### src/rtl/decoder_dense_if.sv
// Bus bundle for decoder_dense: input vector handshake, weight ROM port and
// the packed result vector with its completion/busy flags.
interface decoder_dense_if #(
    parameter int IN_NUM       = 32,
    parameter int NODE_NUM     = 64,
    parameter int IN_WIDTH     = 17,
    parameter int W_WIDTH      = 9,
    parameter int OUTPUT_WIDTH = 9
);
    localparam int A_W = $clog2(NODE_NUM * (IN_NUM + 1));

    logic                             valid;
    logic [IN_WIDTH*IN_NUM-1:0]       x;
    logic [A_W-1:0]                   w_addr;
    logic [W_WIDTH-1:0]               w_data;
    logic [OUTPUT_WIDTH*NODE_NUM-1:0] out;
    logic                             out_ready;
    logic                             busy;

    // Producer of vectors and owner of the weight ROM.
    modport master (
        output valid, x, w_data,
        input  w_addr, out, out_ready, busy
    );

    // The dense decoder layer itself.
    modport slave (
        input  valid, x, w_data,
        output w_addr, out, out_ready, busy
    );
endinterface

### src/rtl/decoder_dense.sv
// Dense (fully connected) decoder layer: one time-multiplexed signed MAC
// walks the weight ROM node by node, adds the bias, requantizes, saturates,
// optionally applies ReLU and stores each node result in its out slot.
module decoder_dense #(
    parameter int IN_NUM          = 32,
    parameter int NODE_NUM        = 64,
    parameter int IN_WIDTH        = 17,
    parameter int IN_FRACTION     = 14,
    parameter int W_WIDTH         = 9,
    parameter int W_FRACTION      = 7,
    parameter int OUTPUT_WIDTH    = 9,
    parameter int OUTPUT_FRACTION = 7,
    parameter int RELU            = 1
) (
    input  logic           clk,
    input  logic           rst,
    decoder_dense_if.slave bus
);
    localparam int TERMS  = NODE_NUM * (IN_NUM + 1);
    localparam int A_W    = $clog2(TERMS);
    localparam int K_W    = $clog2(IN_NUM + 1);
    localparam int N_W    = (NODE_NUM > 1) ? $clog2(NODE_NUM) : 1;
    localparam int PROD_W = IN_WIDTH + W_WIDTH;
    localparam int ACC_W  = PROD_W + K_W;
    localparam int SHIFT  = IN_FRACTION + W_FRACTION - OUTPUT_FRACTION;

    localparam logic signed [ACC_W-1:0] OUT_MAX = (ACC_W'(1) <<< (OUTPUT_WIDTH - 1)) - ACC_W'(1);
    localparam logic signed [ACC_W-1:0] OUT_MIN = ~OUT_MAX;

    typedef enum logic [1:0] {IDLE, MAC, FLUSH, DONE} state_t;

    state_t                         state_q, state_d;
    logic                           start_q;
    logic                           accept;
    logic [A_W-1:0]                 addr_q, addr_d;
    logic [K_W-1:0]                 k_q, k_d;
    logic [N_W-1:0]                 n_q, n_d;
    logic [IN_WIDTH*IN_NUM-1:0]     x_q;

    logic                           vld_p1_q;
    logic [K_W-1:0]                 k_p1_q;
    logic [N_W-1:0]                 n_p1_q;

    logic signed [IN_WIDTH-1:0]     xsel;
    logic signed [W_WIDTH-1:0]      w_s;
    logic signed [PROD_W-1:0]       prod;
    logic signed [ACC_W-1:0]        term;
    logic signed [ACC_W-1:0]        sum;
    logic signed [ACC_W-1:0]        acc_q;
    logic [OUTPUT_WIDTH*NODE_NUM-1:0] out_q;

    // Floor-shift to the output fraction and clamp to the output range.
    function automatic logic signed [ACC_W-1:0] requant_sat(input logic signed [ACC_W-1:0] v);
        logic signed [ACC_W-1:0] s;
        s = v >>> SHIFT;
        if (s > OUT_MAX) begin
            s = OUT_MAX;
        end else if (s < OUT_MIN) begin
            s = OUT_MIN;
        end
        return s;
    endfunction

    // Optional rectifier applied after saturation.
    function automatic logic [OUTPUT_WIDTH-1:0] activate(input logic signed [ACC_W-1:0] s);
        logic signed [ACC_W-1:0] r;
        r = s;
        if ((RELU != 0) && (s < 0)) begin
            r = '0;
        end
        return r[OUTPUT_WIDTH-1:0];
    endfunction

    // A vector is taken only in a truly idle cycle (no start already pending).
    assign accept = (state_q == IDLE) && !start_q && bus.valid;

    // State, address/term counters and the ROM-latency pipeline stage.
    always_ff @(posedge clk) begin
        if (rst) begin
            state_q  <= IDLE;
            start_q  <= 1'b0;
            addr_q   <= '0;
            k_q      <= '0;
            n_q      <= '0;
            vld_p1_q <= 1'b0;
            k_p1_q   <= '0;
            n_p1_q   <= '0;
        end else begin
            state_q  <= state_d;
            start_q  <= accept;
            addr_q   <= addr_d;
            k_q      <= k_d;
            n_q      <= n_d;
            // p1: ROM data for this term arrives in the next cycle
            vld_p1_q <= (state_q == MAC);
            k_p1_q   <= k_q;
            n_p1_q   <= n_q;
        end
    end

    // Next-state logic: one ROM address per MAC cycle, then drain and report.
    always_comb begin
        state_d = state_q;
        addr_d  = addr_q;
        k_d     = k_q;
        n_d     = n_q;
        case (state_q)
            IDLE: begin
                addr_d = '0;
                k_d    = '0;
                n_d    = '0;
                if (start_q) begin
                    state_d = MAC;
                end
            end
            MAC: begin
                addr_d = addr_q + A_W'(1);
                if (k_q == K_W'(IN_NUM)) begin
                    k_d = '0;
                    n_d = n_q + N_W'(1);
                end else begin
                    k_d = k_q + K_W'(1);
                end
                if (addr_q == A_W'(TERMS - 1)) begin
                    state_d = FLUSH;
                    addr_d  = '0;
                    k_d     = '0;
                    n_d     = '0;
                end
            end
            FLUSH: state_d = DONE;
            DONE:  state_d = IDLE;
            default: state_d = IDLE;
        endcase
    end

    // Input vector is held from one acceptance to the next.
    always_ff @(posedge clk) begin
        if (accept && !rst) begin
            x_q <= bus.x;
        end
    end

    // Operand select, single multiplier, bias alignment and accumulate.
    always_comb begin
        xsel = '0;
        for (int i = 0; i < IN_NUM; i++) begin
            if (k_p1_q == K_W'(i)) begin
                xsel = x_q[i*IN_WIDTH +: IN_WIDTH];
            end
        end
        w_s  = bus.w_data;
        prod = PROD_W'(xsel) * PROD_W'(w_s);
        if (k_p1_q == K_W'(IN_NUM)) begin
            term = ACC_W'(w_s) <<< IN_FRACTION;
        end else begin
            term = ACC_W'(prod);
        end
        if (k_p1_q == '0) begin
            sum = term;
        end else begin
            sum = acc_q + term;
        end
    end

    // p2: accumulator update and write-back of each completed node.
    always_ff @(posedge clk) begin
        if (rst) begin
            acc_q <= '0;
            out_q <= '0;
        end else if (vld_p1_q) begin
            acc_q <= sum;
            if (k_p1_q == K_W'(IN_NUM)) begin
                for (int n = 0; n < NODE_NUM; n++) begin
                    if (n_p1_q == N_W'(n)) begin
                        out_q[n*OUTPUT_WIDTH +: OUTPUT_WIDTH] <= activate(requant_sat(sum));
                    end
                end
            end
        end
    end

    assign bus.w_addr    = (state_q == MAC) ? addr_q : '0;
    assign bus.out       = out_q;
    assign bus.out_ready = (state_q == DONE);
    assign bus.busy      = start_q || (state_q != IDLE);

endmodule

### src/flat_wrapper.sv
// flat-port wrapper written by rule: the top's interface ports become plain ports
module decoder_dense_flat 
#(
    parameter int IN_NUM          = 32,
    parameter int NODE_NUM        = 64,
    parameter int IN_WIDTH        = 17,
    parameter int IN_FRACTION     = 14,
    parameter int W_WIDTH         = 9,
    parameter int W_FRACTION      = 7,
    parameter int OUTPUT_WIDTH    = 9,
    parameter int OUTPUT_FRACTION = 7,
    parameter int RELU            = 1
)
  (clk, rst, bus_valid, bus_x, bus_w_data, bus_w_addr, bus_out, bus_out_ready, bus_busy);
  decoder_dense_if #(.IN_NUM(IN_NUM), .NODE_NUM(NODE_NUM), .IN_WIDTH(IN_WIDTH), .W_WIDTH(W_WIDTH), .OUTPUT_WIDTH(OUTPUT_WIDTH)) bus_i ();
  input  logic clk;
  input  logic rst;
  input wire logic [$bits(bus_i.valid)-1:0] bus_valid;
  input wire logic [$bits(bus_i.x)-1:0] bus_x;
  input wire logic [$bits(bus_i.w_data)-1:0] bus_w_data;
  output wire logic [$bits(bus_i.w_addr)-1:0] bus_w_addr;
  output wire logic [$bits(bus_i.out)-1:0] bus_out;
  output wire logic [$bits(bus_i.out_ready)-1:0] bus_out_ready;
  output wire logic [$bits(bus_i.busy)-1:0] bus_busy;
  assign bus_i.valid = bus_valid;
  assign bus_i.x = bus_x;
  assign bus_i.w_data = bus_w_data;
  assign bus_w_addr = bus_i.w_addr;
  assign bus_out = bus_i.out;
  assign bus_out_ready = bus_i.out_ready;
  assign bus_busy = bus_i.busy;
  decoder_dense #(.IN_NUM(IN_NUM), .NODE_NUM(NODE_NUM), .IN_WIDTH(IN_WIDTH), .IN_FRACTION(IN_FRACTION), .W_WIDTH(W_WIDTH), .W_FRACTION(W_FRACTION), .OUTPUT_WIDTH(OUTPUT_WIDTH), .OUTPUT_FRACTION(OUTPUT_FRACTION), .RELU(RELU)) u_core (.clk(clk), .rst(rst), .bus(bus_i));
endmodule
### config.mk
export PLATFORM = ihp-sg13g2
export DESIGN_NAME = decoder_dense_flat
export DESIGN_NICKNAME = d
export VERILOG_FILES = /design/src/rtl/decoder_dense_if.sv /design/src/rtl/decoder_dense.sv /design/src/flat_wrapper.sv
export SDC_FILE = /design/constraint.sdc
export NUM_CORES = 2
export LEC_CHECK = 0
export ABC_AREA = 1
export BUFFER_PORTS_ARGS = -buffer_cell sg13g2_buf_4
export CORE_MARGIN = 20
export CORE_UTILIZATION = 57
export CTS_CLUSTER_SIZE = 5
export DETAILED_ROUTE_END_ITERATION = 6
export PLACE_DENSITY = 0.83
export REMOVE_ABC_BUFFERS = 1
export SLEW_MARGIN = 20
export SYNTH_ARGS = -nofsm -noshare
export SYNTH_HDL_FRONTEND = slang
export SYNTH_SLANG_ARGS = --single-unit
### constraint.sdc
create_clock -name clk -period 7.69 [get_ports clk]
set_input_delay 1.538 -clock clk [delete_from_list [all_inputs] [get_ports clk]]
set_output_delay 1.538 -clock clk [all_outputs]
set_load 0.05 [all_outputs]
### ihp-sg13g2_excerpts/config.mk
# Excerpt of ihp-sg13g2/config.mk
# A value set with ?= is a default, which the design's own settings replace.
export DONT_USE_CELLS += \
sg13g2_lgcp_1 \
sg13g2_sighold \
sg13g2_slgcp_1 \
sg13g2_dfrbp_2
export CORE_MARGIN ?= 17.5
export PLACE_DENSITY ?= 0.65
export MIN_ROUTING_LAYER    ?= Metal2
export MAX_ROUTING_LAYER    ?= Metal5
### ihp-sg13g2_excerpts/tech.lef
# Excerpt of ihp-sg13g2/lef/sg13g2_tech.lef
LAYER Metal2
  TYPE ROUTING ;
  DIRECTION VERTICAL ;
  PITCH 0.48 ;
  WIDTH 0.20 ;
END Metal2
LAYER Metal3
  TYPE ROUTING ;
  DIRECTION HORIZONTAL ;
  PITCH 0.42 ;
  WIDTH 0.20 ;
END Metal3
LAYER Metal4
  TYPE ROUTING ;
  DIRECTION VERTICAL ;
  PITCH 0.48 ;
  WIDTH 0.20 ;
END Metal4
LAYER Metal5
  TYPE ROUTING ;
  DIRECTION HORIZONTAL ;
  PITCH 0.42 ;
  WIDTH 0.20 ;
END Metal5
# Excerpt of ihp-sg13g2/lef/sg13g2_stdcell.lef
SITE CoreSite
  CLASS CORE ;
  SIZE 0.48 BY 3.78 ;
END CoreSite
### ihp-sg13g2_excerpts/setRC.tcl
# Excerpt of ihp-sg13g2/setRC.tcl
# Resistance in kohm and capacitance in pF, per um of wire. Final timing uses extracted values instead.
set_layer_rc -layer Metal2 -resistance 2.53519E-03 -capacitance 1.69121E-04
set_layer_rc -layer Metal3 -resistance 1.54329E-03 -capacitance 1.82832E-04
set_layer_rc -layer Metal4 -resistance 6.31424E-04 -capacitance 1.66454E-04
set_layer_rc -layer Metal5 -resistance 6.84051E-04 -capacitance 8.57431E-05
set_wire_rc -signal -resistance 2.07259E-03 -capacitance 1.73072E-04
set_wire_rc -clock -resistance 2.48603E-03 -capacitance 1.44812E-04
### ihp-sg13g2_excerpts/cells.lib
/* Excerpt of the cell library that the flow read, with its values unchanged. It holds, for a
   selection of cell families, the type with the most total area after synthesis. Some cells of the
   worst setup path after synthesis are included. Some of that path's arcs have their delay table,
   in full. Of an arc's conditions, only those that set its delay on the path are kept. Other cells,
   attributes and tables are omitted. */
/* ihp-sg13g2/lib/sg13g2_stdcell_typ_1p20V_25C.lib */
library (sg13g2_stdcell_typ_1p20V_25C) {
  delay_model : table_lookup;
  capacitive_load_unit (1,pf);
  leakage_power_unit : "1pW";
  time_unit : "1ns";
  voltage_unit : "1V";
  nom_temperature : 25;
  nom_voltage : 1.2;
  operating_conditions (sg13g2_stdcell_typ_1p20V_25C) {
    process : 1;
    temperature : 25;
    voltage : 1.2;
  }
  lu_table_template (TIMING_DELAY_7x7ds1) {
    variable_1 : input_net_transition;
    variable_2 : total_output_net_capacitance;
  }
  cell (sg13g2_a21oi_2) {
    area : 14.5152;
    cell_leakage_power : 228.946;
    pin (Y) {
      direction : "output";
      function : "!((A1*A2)+B1)";
      max_capacitance : 0.6;
      timing () {
        related_pin : "A1";
        timing_sense : negative_unate;
        timing_type : combinational;
        cell_rise (TIMING_DELAY_7x7ds1) {
          index_1 ("0.0186, 0.0966, 0.174, 0.3294, 0.6408, 1.263, 2.5074");
          index_2 ("0.001, 0.0468, 0.078, 0.1296, 0.216, 0.36, 0.6");
          values ( \
            "0.0426892, 0.17852, 0.269002, 0.418546, 0.668609, 1.08553, 1.78121", \
            "0.0672979, 0.210893, 0.301835, 0.45173, 0.702437, 1.11971, 1.81559", \
            "0.0802396, 0.238021, 0.330107, 0.480263, 0.7311, 1.14825, 1.84389", \
            "0.0951889, 0.285704, 0.384, 0.537452, 0.789222, 1.20678, 1.90207", \
            "0.110399, 0.361723, 0.476112, 0.64425, 0.905577, 1.32634, 2.02224", \
            "0.124845, 0.46811, 0.612654, 0.813549, 1.10723, 1.55231, 2.25791", \
            "0.1438, 0.608124, 0.804323, 1.06648, 1.4228, 1.93615, 2.69882" \
          );
        }
      }
    }
    pin (A1) {
      direction : "input";
      capacitance : 0.00581304;
    }
    pin (A2) {
      direction : "input";
      capacitance : 0.00608028;
    }
    pin (B1) {
      direction : "input";
      capacitance : 0.00564011;
    }
  }
  cell (sg13g2_buf_1) {
    area : 7.2576;
    pin (X) {
      direction : "output";
      function : "A";
      max_capacitance : 0.3;
      timing () {
        related_pin : "A";
        timing_sense : positive_unate;
        timing_type : combinational;
        cell_fall (TIMING_DELAY_7x7ds1) {
          index_1 ("0.0186, 0.0966, 0.174, 0.3294, 0.6408, 1.263, 2.5074");
          index_2 ("0.001, 0.0234, 0.039, 0.0648, 0.108, 0.18, 0.3");
          values ( \
            "0.0526983, 0.107891, 0.142774, 0.200168, 0.296146, 0.455843, 0.722237", \
            "0.0854813, 0.142136, 0.177085, 0.234525, 0.330515, 0.491617, 0.756459", \
            "0.105421, 0.163464, 0.198522, 0.256115, 0.352066, 0.511884, 0.778005", \
            "0.132725, 0.194589, 0.229552, 0.287209, 0.383192, 0.54323, 0.809102", \
            "0.16867, 0.237272, 0.27227, 0.32979, 0.425438, 0.585066, 0.851331", \
            "0.212305, 0.292907, 0.329177, 0.387075, 0.482603, 0.641712, 0.908017", \
            "0.262584, 0.362418, 0.402889, 0.463657, 0.559591, 0.719389, 0.985341" \
          );
        }
      }
    }
    pin (A) {
      direction : "input";
      capacitance : 0.00226339;
    }
  }
  cell (sg13g2_dfrbpq_1) {
    area : 48.9888;
    cell_leakage_power : 510.516;
    pin (Q) {
      direction : "output";
      function : "IQ";
      max_capacitance : 0.3;
    }
    pin (CLK) {
      direction : "input";
      capacitance : 0.00276968;
    }
    pin (D) {
      direction : "input";
      capacitance : 0.00141962;
    }
    pin (RESET_B) {
      direction : "input";
      capacitance : 0.00508666;
    }
    ff (IQ,IQN) {
      clear : "RESET_B'";
      clocked_on : "CLK";
      next_state : "D";
    }
  }
  cell (sg13g2_mux2_1) {
    area : 18.144;
    cell_leakage_power : 246.339;
    pin (X) {
      direction : "output";
      function : "(!S*A0)+(S*A1)";
      max_capacitance : 0.3;
    }
    pin (A0) {
      direction : "input";
      capacitance : 0.00278055;
    }
    pin (A1) {
      direction : "input";
      capacitance : 0.00288461;
    }
    pin (S) {
      direction : "input";
      capacitance : 0.00505031;
    }
  }
  cell (sg13g2_o21ai_1) {
    area : 9.072;
    cell_leakage_power : 126.64;
    pin (Y) {
      direction : "output";
      function : "!((A1+A2)*B1)";
      max_capacitance : 0.3;
    }
    pin (A1) {
      direction : "input";
      capacitance : 0.00337155;
    }
    pin (A2) {
      direction : "input";
      capacitance : 0.0033406;
    }
    pin (B1) {
      direction : "input";
      capacitance : 0.00320963;
    }
  }
  cell (sg13g2_xor2_1) {
    area : 14.5152;
    pin (X) {
      direction : "output";
      function : "(A^B)";
      max_capacitance : 0.3;
      timing () {
        related_pin : "A";
        timing_sense : positive_unate;
        timing_type : combinational;
        when : "!B";
        cell_rise (TIMING_DELAY_7x7ds1) {
          index_1 ("0.0186, 0.0966, 0.174, 0.3294, 0.6408, 1.263, 2.5074");
          index_2 ("0.001, 0.0234, 0.039, 0.0648, 0.108, 0.18, 0.3");
          values ( \
            "0.0718354, 0.20564, 0.296091, 0.445045, 0.694123, 1.10901, 1.8009", \
            "0.108702, 0.241829, 0.332504, 0.481608, 0.731002, 1.14627, 1.83807", \
            "0.133612, 0.266107, 0.356604, 0.505868, 0.755481, 1.17018, 1.86198", \
            "0.170334, 0.302101, 0.392365, 0.541445, 0.790967, 1.2063, 1.8977", \
            "0.222817, 0.356297, 0.446345, 0.594935, 0.844276, 1.25952, 1.95092", \
            "0.293503, 0.432867, 0.521934, 0.669898, 0.91868, 1.33356, 2.0253", \
            "0.387629, 0.541088, 0.629822, 0.776436, 1.02483, 1.43892, 2.13028" \
          );
        }
      }
    }
    pin (A) {
      direction : "input";
      capacitance : 0.00574527;
    }
    pin (B) {
      direction : "input";
      capacitance : 0.00513561;
    }
  }
}
======== Word-level counts from Yosys, hierarchy flattened ========
Index checks and enable logic that the tools add are counted.
storage, ports and cells
  register bits ........................... 1,192
  input bits .............................. 556
  output and inout bits ................... 590
cells by class
  add/sub/neg operators ................... 4
  multipliers ............................. 1
  $lt $le $gt $ge ......................... 66
  equal/unequal tests ..................... 103
  mux-type cells .......................... 368
  reductions and logical operators ........ 77
operators by type and width
  cell                   count
  $mux 32                260
  $lt 32x1->1 const B    64
  $mux 9                 64
  $mux 17                32
  $eq 6x6->1 const B     34
  $eq 6x5->1 const B     32
  $reduce_and 3->1       64
  $eq 6x4->1 const B     16
  $eq 6x3->1 const B     8
  $add 32x32->32         1
  $mul 17x9->26          1
  $eq 6x2->1 const B     4
  $mux 12                2
  $mux 6                 4
  $pmux 12 s2            1
  $pmux 6 s2             2
  $gt 18x9->1 const B    1
  $lt 18x9->1 const B    1
  $add 12x1->12 const B  1
  $add 6x1->6 const B    2
  $eq 12x12->1 const B   1
  $eq 6x1->1 const B     2
  $logic_not 6->1        2
  $pmux 2 s4             1
  other kinds (12)       19

======== Depth between registers and ports, before layout ========
  depth after elaboration ................. 46
  mapped depth ............................ 74
  mapped depth without buffers ............ 65

======== Worst setup path before layout ========
No wires, ideal clock.
  kind .................................... input to register
  start point ............................. input port bus_w_data[8]
  end point ............................... register u_core.out_q[100], in the netlist u_core.bus.out[100]
  arrival ................................. 5.804 ns
  setup slack ............................. 1.761 ns
  stages .................................. 44
  buffers on the path ..................... 5
  cells stage by stage .................... buf_4 > inv_1 > buf_1 > nor2_1 > xnor2_1 > xor2_1 > xnor2_1 > xor2_1 > xor2_1 > nor2b_1 > a21o_1 > xor2_1 > xnor2_1 > xor2_1 > nand2_1 > nor2b_1 > nand3_1 > nand2_2 > (+8 left out) > xnor2_1 > nand2_1 > xnor2_1 > nand3_1 > nand2_2 > nand3_1 > nand2_2 > nand4_1 > nand3_1 > nand3_1 > nand3_1 > nand3_1 > buf_8 > nand3_1 > nand3_1 > buf_8 > buf_16 > a21oi_2
between the ends
  cells in the longest elaborated chain, start to end .. 13
RTL lines
  what                             RTL line              text
  from (decl)                      flat_wrapper.sv:20    input wire logic [$bits(bus_i.w_data)-1:0] bus_w_data;
  $mul 17x9->26                    decoder_dense.sv:153  prod = PROD_W'(xsel) * PROD_W'(w_s);
  $mux 32 (*)                      decoder_dense.sv:154  if (k_p1_q == K_W'(IN_NUM)) begin
  $add 32x32->32                   decoder_dense.sv:162  sum = acc_q + term;
  $mux 32 (*)                      decoder_dense.sv:159  if (k_p1_q == '0) begin
  $lt 18x9->1                      decoder_dense.sv:58   end else if (s < OUT_MIN) begin
  $mux 32                          decoder_dense.sv:58
  $mux 32 (*)                      decoder_dense.sv:56   if (s > OUT_MAX) begin
  $mux 32 (*)                      decoder_dense.sv:175  if (n_p1_q == N_W'(n)) begin
  $mux 32 (*)                      decoder_dense.sv:173  if (k_p1_q == K_W'(IN_NUM)) begin
  $mux 32 (*)                      decoder_dense.sv:171  end else if (vld_p1_q) begin
  $mux 32 (*)                      decoder_dense.sv:168  if (rst) begin
  $lt 32x1->1                      decoder_dense.sv:68   if ((RELU != 0) && (s < 0)) begin
  $mux 9 (*)                       decoder_dense.sv:68
  to (signal, indexed assignment)  decoder_dense.sv:176  out_q[n*OUTPUT_WIDTH +: OUTPUT_WIDTH] <= activate(requant_sat(sum));
  to (decl)                        decoder_dense.sv:50   logic [OUTPUT_WIDTH*NODE_NUM-1:0] out_q;
Mark *: on every way between the ends. The rest lies on a longest branch, timed or not. The select of a mux whose other input is x is not followed.
A chain may end at the register's enable or synchronous reset.

======== Final worst setup path ========
  start point ............................. register u_core.k_p1_q[0]
  end point ............................... register u_core.out_q[204], in the netlist u_core.bus.out[204]
between the ends
  cells in the longest elaborated chain, start to end .. 46
RTL lines
  what                    RTL line                                    text
  from (decl)             decoder_dense.sv:41                         logic [K_W-1:0] k_p1_q;
  from (signal assigned)  decoder_dense.sv:96                         k_p1_q <= k_q;
  $logic_not 6->1         decoder_dense.sv:148, decoder_dense.sv:159
  $mux 17 (32 in a row)   decoder_dense.sv:148                        if (k_p1_q == K_W'(i)) begin
  $mul 17x9->26           decoder_dense.sv:153
  $mux 32                 decoder_dense.sv:154
  $add 32x32->32          decoder_dense.sv:162
  $mux 32                 decoder_dense.sv:159
  $lt 18x9->1             decoder_dense.sv:58
  $mux 32                 decoder_dense.sv:58
  $mux 32                 decoder_dense.sv:56
  $mux 32                 decoder_dense.sv:175
  $mux 32                 decoder_dense.sv:173
  $mux 32                 decoder_dense.sv:171
  $mux 32                 decoder_dense.sv:168
  $lt 32x1->1             decoder_dense.sv:68
  $mux 9                  decoder_dense.sv:68
Several ways; a longest one is shown, not always the timed one. The select of a mux whose other input is x is not followed.

======== Cells and area after synthesis, for the excerpt's cell types ========
cells by type
  cell              count  area of all instances (sq um)
  dfrbpq_1          1,128  55,259.4
  mux2_1            441    8,001.5
  a21oi_2           487    7,068.9
  o21ai_1           696    6,314.1
  xor2_1            124    1,799.9
  buf_1             229    1,662.0
  other types (35)  2,865  28,678.6
  all cells         5,970  108,784.4

======== Cell delays on the worst setup path before layout ========
No wires, ideal clock.
launch
  kind .................................... input to register
  input arrival ........................... 1.5380 ns
arcs
  cell            arc       transitions   input transition (ns)  fanout  output load (pF)  cell delay (ns)
  buf_4           A -> X    rise -> rise  0.0000                 4       0.0122            0.0700
  inv_1           A -> Y    rise -> fall  0.0290                 4       0.0114            0.0485
  buf_1           A -> X    fall -> fall  0.0424                 10      0.0316            0.1366
  nor2_1          A -> Y    fall -> rise  0.1042                 2       0.0074            0.1069
  xnor2_1         B -> Y    rise -> rise  0.0865                 2       0.0082            0.1181
  xor2_1          B -> X    rise -> rise  0.1056                 2       0.0074            0.1460
  xnor2_1         B -> Y    rise -> rise  0.0943                 2       0.0079            0.1205
  xor2_1          B -> X    rise -> rise  0.1045                 2       0.0087            0.1531
  xor2_1          A -> X    rise -> rise  0.1036                 2       0.0074            0.1490
  nor2b_1         B_N -> Y  rise -> rise  0.0938                 1       0.0027            0.1142
  a21o_1          B1 -> X   rise -> rise  0.0516                 2       0.0081            0.0887
  xor2_1          B -> X    rise -> rise  0.0490                 2       0.0080            0.1277
  (+20 left out)  n/a       n/a           n/a                    n/a     n/a               n/a
  nand2_2         A -> Y    fall -> rise  0.0933                 2       0.0058            0.0476
  nand4_1         A -> Y    rise -> fall  0.0369                 3       0.0087            0.1256
  nand3_1         A -> Y    fall -> rise  0.1338                 3       0.0088            0.0874
  nand3_1         A -> Y    rise -> fall  0.0701                 3       0.0085            0.1091
  nand3_1         A -> Y    fall -> rise  0.1004                 1       0.0031            0.0578
  nand3_1         B -> Y    rise -> fall  0.0435                 1       0.0084            0.1073
  buf_8           A -> X    fall -> fall  0.0947                 9       0.0257            0.1081
  nand3_1         A -> Y    fall -> rise  0.0277                 1       0.0031            0.0346
  nand3_1         C -> Y    rise -> fall  0.0420                 1       0.0084            0.1103
  buf_8           A -> X    fall -> fall  0.0960                 10      0.1128            0.1400
  buf_16          A -> X    fall -> fall  0.0586                 10      0.0587            0.0925
  a21oi_2         A1 -> Y   fall -> rise  0.0281                 1       0.0014            0.0469
end of the path
  arrival ................................. 5.8038 ns
  required time ........................... 7.5651 ns
  setup slack ............................. 1.7613 ns

==> results.rst <==
.. list-table::
   :header-rows: 1

   * - Metric
     - Value
   * - Post-detail-place hpwl
     - around 250000 µm
   * - Vias after detailed routing
     - approximately 55000
   * - Clock-pin slew on the worst setup and hold paths
     - approximately 20 ps
   * - Netlist area before placement
     - 109000 µm²
   * - Via count of the first global-routing pass
     - 52910
   * - Max-slew violation count
     - 0
   * - Number of hold buffers added after CTS
     - 0
   * - Post-detailed-route DRC marker count
     - 0
   * - Number of nets with antenna violations after routing
     - 0
   * - Core region area
     - between 150000 and 200000 µm²
   * - Detailed-route vias per instance
     - around 6.4
   * - Finish-stage setup viols
     - 0
   * - Global-route wire length before repair
     - ~470000 µm
   * - DRT Metal2 WL
     - approximately 150000 µm
   * - Violations in the final reports
     - fanout limit
   * - Detailed-routed wire length on Metal3
     - 145000 µm
   * - Placement Rows
     - ~110
   * - H-tree depth
     - 6
   * - Largest net degree at the start of global routing
     - 17
   * - Detailed-routing iteration count for the pre-antenna-repair pass
     - 5
   * - Post-synthesis cell type with the largest combined area
     - sg13g2_dfrbpq_1
   * - Utilization after layout
     - between 70 and 80%
   * - Number of antenna violations at the first check in global routing
     - 0
   * - Total track usage
     - a little under a fifth
   * - Clock tree from TritonCTS
     - done
   * - Area share of the largest cell type after synthesis
     - approximately 51%
   * - Critical path startpoint category
     - flip-flop
   * - Proportion of layout cells with a drive suffix above 1
     - between 20% and 30%
   * - Wire per inst
     - around 39 µm
   * - N_diodes
     - 0
   * - Run status
     - finished, violations left
   * - Most frequently used cell type in the post-synthesis netlist
     - sg13g2_dfrbpq_1
   * - Post-layout instance count excluding filler cells
     - 8600
   * - Final worst clock skew
     - about 31 ps
   * - Post-route worst setup slack
     - 611 ps
   * - Shortest clock period the worst path allows after layout
     - slightly above 7000 ps
   * - RSZ-0062 raised after global routing
     - no
   * - Area of the die
     - ~230000 µm²
   * - Final wirelength
     - between 300000 and 400000 µm
   * - Overall die width
     - 477 µm
   * - Commonest cells post-synth
     - sg13g2_dfrbpq_1, sg13g2_o21ai_1, sg13g2_nand2_1, sg13g2_a21oi_2, sg13g2_mux2_1
   * - Number of cells in the design after placement
     - 8232
   * - Effective utilization at floorplan
     - between 50% and 60%
   * - Syn-to-layout area delta
     - 33.0%
   * - Max-fanout violation count
     - 1
   * - Leading post-synthesis cells by cell area
     - sg13g2_dfrbpq_1, sg13g2_mux2_1, sg13g2_a21oi_2, sg13g2_o21ai_1, sg13g2_nand2_1
   * - Remaining max-slew budget at the tightest pin
     - 74.6%
   * - Worst setup EP type
     - flip-flop
   * - Synthesis warning total
     - 1
   * - Number of DRC markers in iteration 0
     - around 4800
   * - Top FF cell, synth
     - sg13g2_dfrbpq_1
   * - Final Hold Vio Count
     - 0
   * - Crit path largest cell delay
     - about 370 ps
   * - Tightest Hold Check Type
     - flip-flop to flip-flop
   * - Die extent in y
     - 477 µm
   * - Maximum achievable frequency
     - around 140 MHz
   * - Signal arrival time at the worst endpoint
     - ~7400 ps
   * - Most Frequent Cell on Critical Path
     - sg13g2_nand3_1
   * - Proportion of synthesized chip area in sequential cells
     - between 50% and 60%
   * - Num CTS Buffers
     - ~310
   * - Count of state elements after synthesis
     - 1128
   * - Detail Route Metal4 WL
     - just under 30000 µm
   * - Count of different cell masters after synthesis
     - slightly above 40
   * - Mapped Cells
     - between 5000 and 6000
   * - Critical Path Fanout Max
     - 8
   * - Nets
     - roughly 9100
   * - Crit Path Class
     - flip-flop to flip-flop
   * - Tcrit/Tclk final
     - slightly above 90%
   * - Number of top-level design ports
     - about 1100
   * - Root Buffer
     - sg13g2_buf_16
   * - Count of buffers inserted at the top-level ports
     - ~1100
   * - Max-capacitance violation count
     - 0
   * - Clock latency at the later pin of the worst-skew pair
     - about 440 ps
   * - # fillers
     - about 6700
   * - Data required time of the critical path
     - around 8000 ps
   * - Mean instance size in the synthesized netlist
     - 18.2 µm²
   * - Tap cell instance count
     - 0
   * - Maximum number of buffers from clock root to sink
     - 4
   * - Critical-path top delay cell
     - sg13g2_nand3_1
   * - Clock sinks
     - 1128
   * - Gp weighted congestion
     - between 0.6 and 0.7
   * - Place WS
     - 310 ps
   * - Total grt overflow
     - 0
   * - Slew @ Worst Pin
     - between 600 and 700 ps
-- routing by layer --
metal | up-vias | share of wire, % | global-route usage, %
Metal1 | 25104 | - | -
Metal2 | 26356 | 46 | 43.0
Metal3 | 3462 | 44 | 28.6
Metal4 | 174 | 8.9 | 2.01
Metal5 | - | 1.1 | 0.627
-- path summary, 6_finish.rpt --
| check | to | slack [ps] | cells past startpoint | start |
|---|---|---|---|---|
| max | u_core.bus.out[204]$_SDFFE_PP0P_ | 610 | 48 | u_core.k_p1_q[0]$_SDFF_PP0_ |
| min | u_core.n_p1_q[3]$_SDFF_PP0_ | 280 | 2 | u_core.n_q[3]$_SDFFE_PP0P_ |
| max reg2reg | u_core.bus.out[204]$_SDFFE_PP0P_ | 610 | 48 | u_core.k_p1_q[0]$_SDFF_PP0_ |
| min reg2reg | u_core.n_p1_q[3]$_SDFF_PP0_ | 280 | 2 | u_core.n_q[3]$_SDFFE_PP0P_ |
-- state kept, by name, summed over array words and instances (netlist names) --
register and flops:
u_core.x_q 544, u_core.bus.out 512, u_core.acc_q 32, u_core.addr_q 12, u_core.k_p1_q 6, u_core.k_q 6
u_core.n_p1_q 6, u_core.n_q 6, u_core.state_q 2, u_core.start_q 1, u_core.vld_p1_q 1
-- cell type report --
type	count	area (µm²)	area share, %
multi-input combinational	3981	43400	30.0
sequential	1128	55300	38.2
timing repair buffer	1666	20400	14.1
tie	1192	8650	5.98
clock inverter	1	7.26	0.00502
inverter	295	1700	1.17
clock buffer	337	15300	10.6
-- critical path, delay by kind of cell, from the launching register on --
kind                   cells  cell delay [ps]
buffers and inverters      7             1220
AO/OA/AOI/OAI              2              330
AND/OR/NAND/NOR           29             3690
flip-flops                 1              250
XOR/XNOR                  10             1460
-- stage by stage --
step,hold WS (ps),cell area (µm²),setup TNS (ps)
after CTS,280,144000,0
after floorplan,258,109000,-3980370
final,284,145000,0
after global routing,305,145000,0
after detailed placement,274,129000,0
after global placement,273,129000,0
-- placed cells by master (no fill, tap or decap) --
master	n
sg13g2_or3_1	1
sg13g2_inv_1	280
sg13g2_xnor2_1	125
sg13g2_nand2b_2	4
sg13g2_nor3_1	27
sg13g2_inv_2	6
sg13g2_nand4_1	37
sg13g2_or2_1	6
sg13g2_nor3_2	23
sg13g2_nand3b_1	19
sg13g2_or4_1	4
sg13g2_nor4_1	2
sg13g2_tielo	64
sg13g2_mux2_1	441
sg13g2_nor2b_2	2
sg13g2_buf_8	16
sg13g2_a21oi_2	487
sg13g2_tiehi	1128
sg13g2_and4_1	2
sg13g2_a22oi_1	139
sg13g2_dfrbpq_1	1128
sg13g2_a21oi_1	265
sg13g2_nor2_2	38
sg13g2_a21o_1	37
sg13g2_buf_2	34
sg13g2_inv_4	6
sg13g2_inv_8	4
sg13g2_nand2_1	562
sg13g2_xor2_1	124
sg13g2_a221oi_1	6
sg13g2_buf_4	1096
sg13g2_and2_1	53
sg13g2_nand3_1	205
sg13g2_nand2_2	117
sg13g2_o21ai_1	696
sg13g2_buf_1	519
sg13g2_buf_16	338
sg13g2_nor2_1	435
sg13g2_nand2b_1	43
sg13g2_nor2b_1	81
-- kinds of logic (layout without fill, tap and decap cells) --
kind of cell | after synthesis | in the layout | synth area share, %
mux | 441 | 441 | 7.36
simple gates | 1661 | 1661 | 12.8
xor+xnor | 249 | 249 | 3.32
buf+inv | 859 | 2299 | 9.35
other cells | 2 | 1192 | 0.0133
flops | 1128 | 1128 | 50.8
compound gates | 1630 | 1630 | 16.4
-- repair_timing --
action | in CTS | in global routing
setup buffers | 0 | 30
endpoints found under the setup margin | 0 | 511
resized for setup | 0 | 10
Power is not shown: default switching activity piles up to over one toggle a cycle in this logic, so the estimate is an artifact.
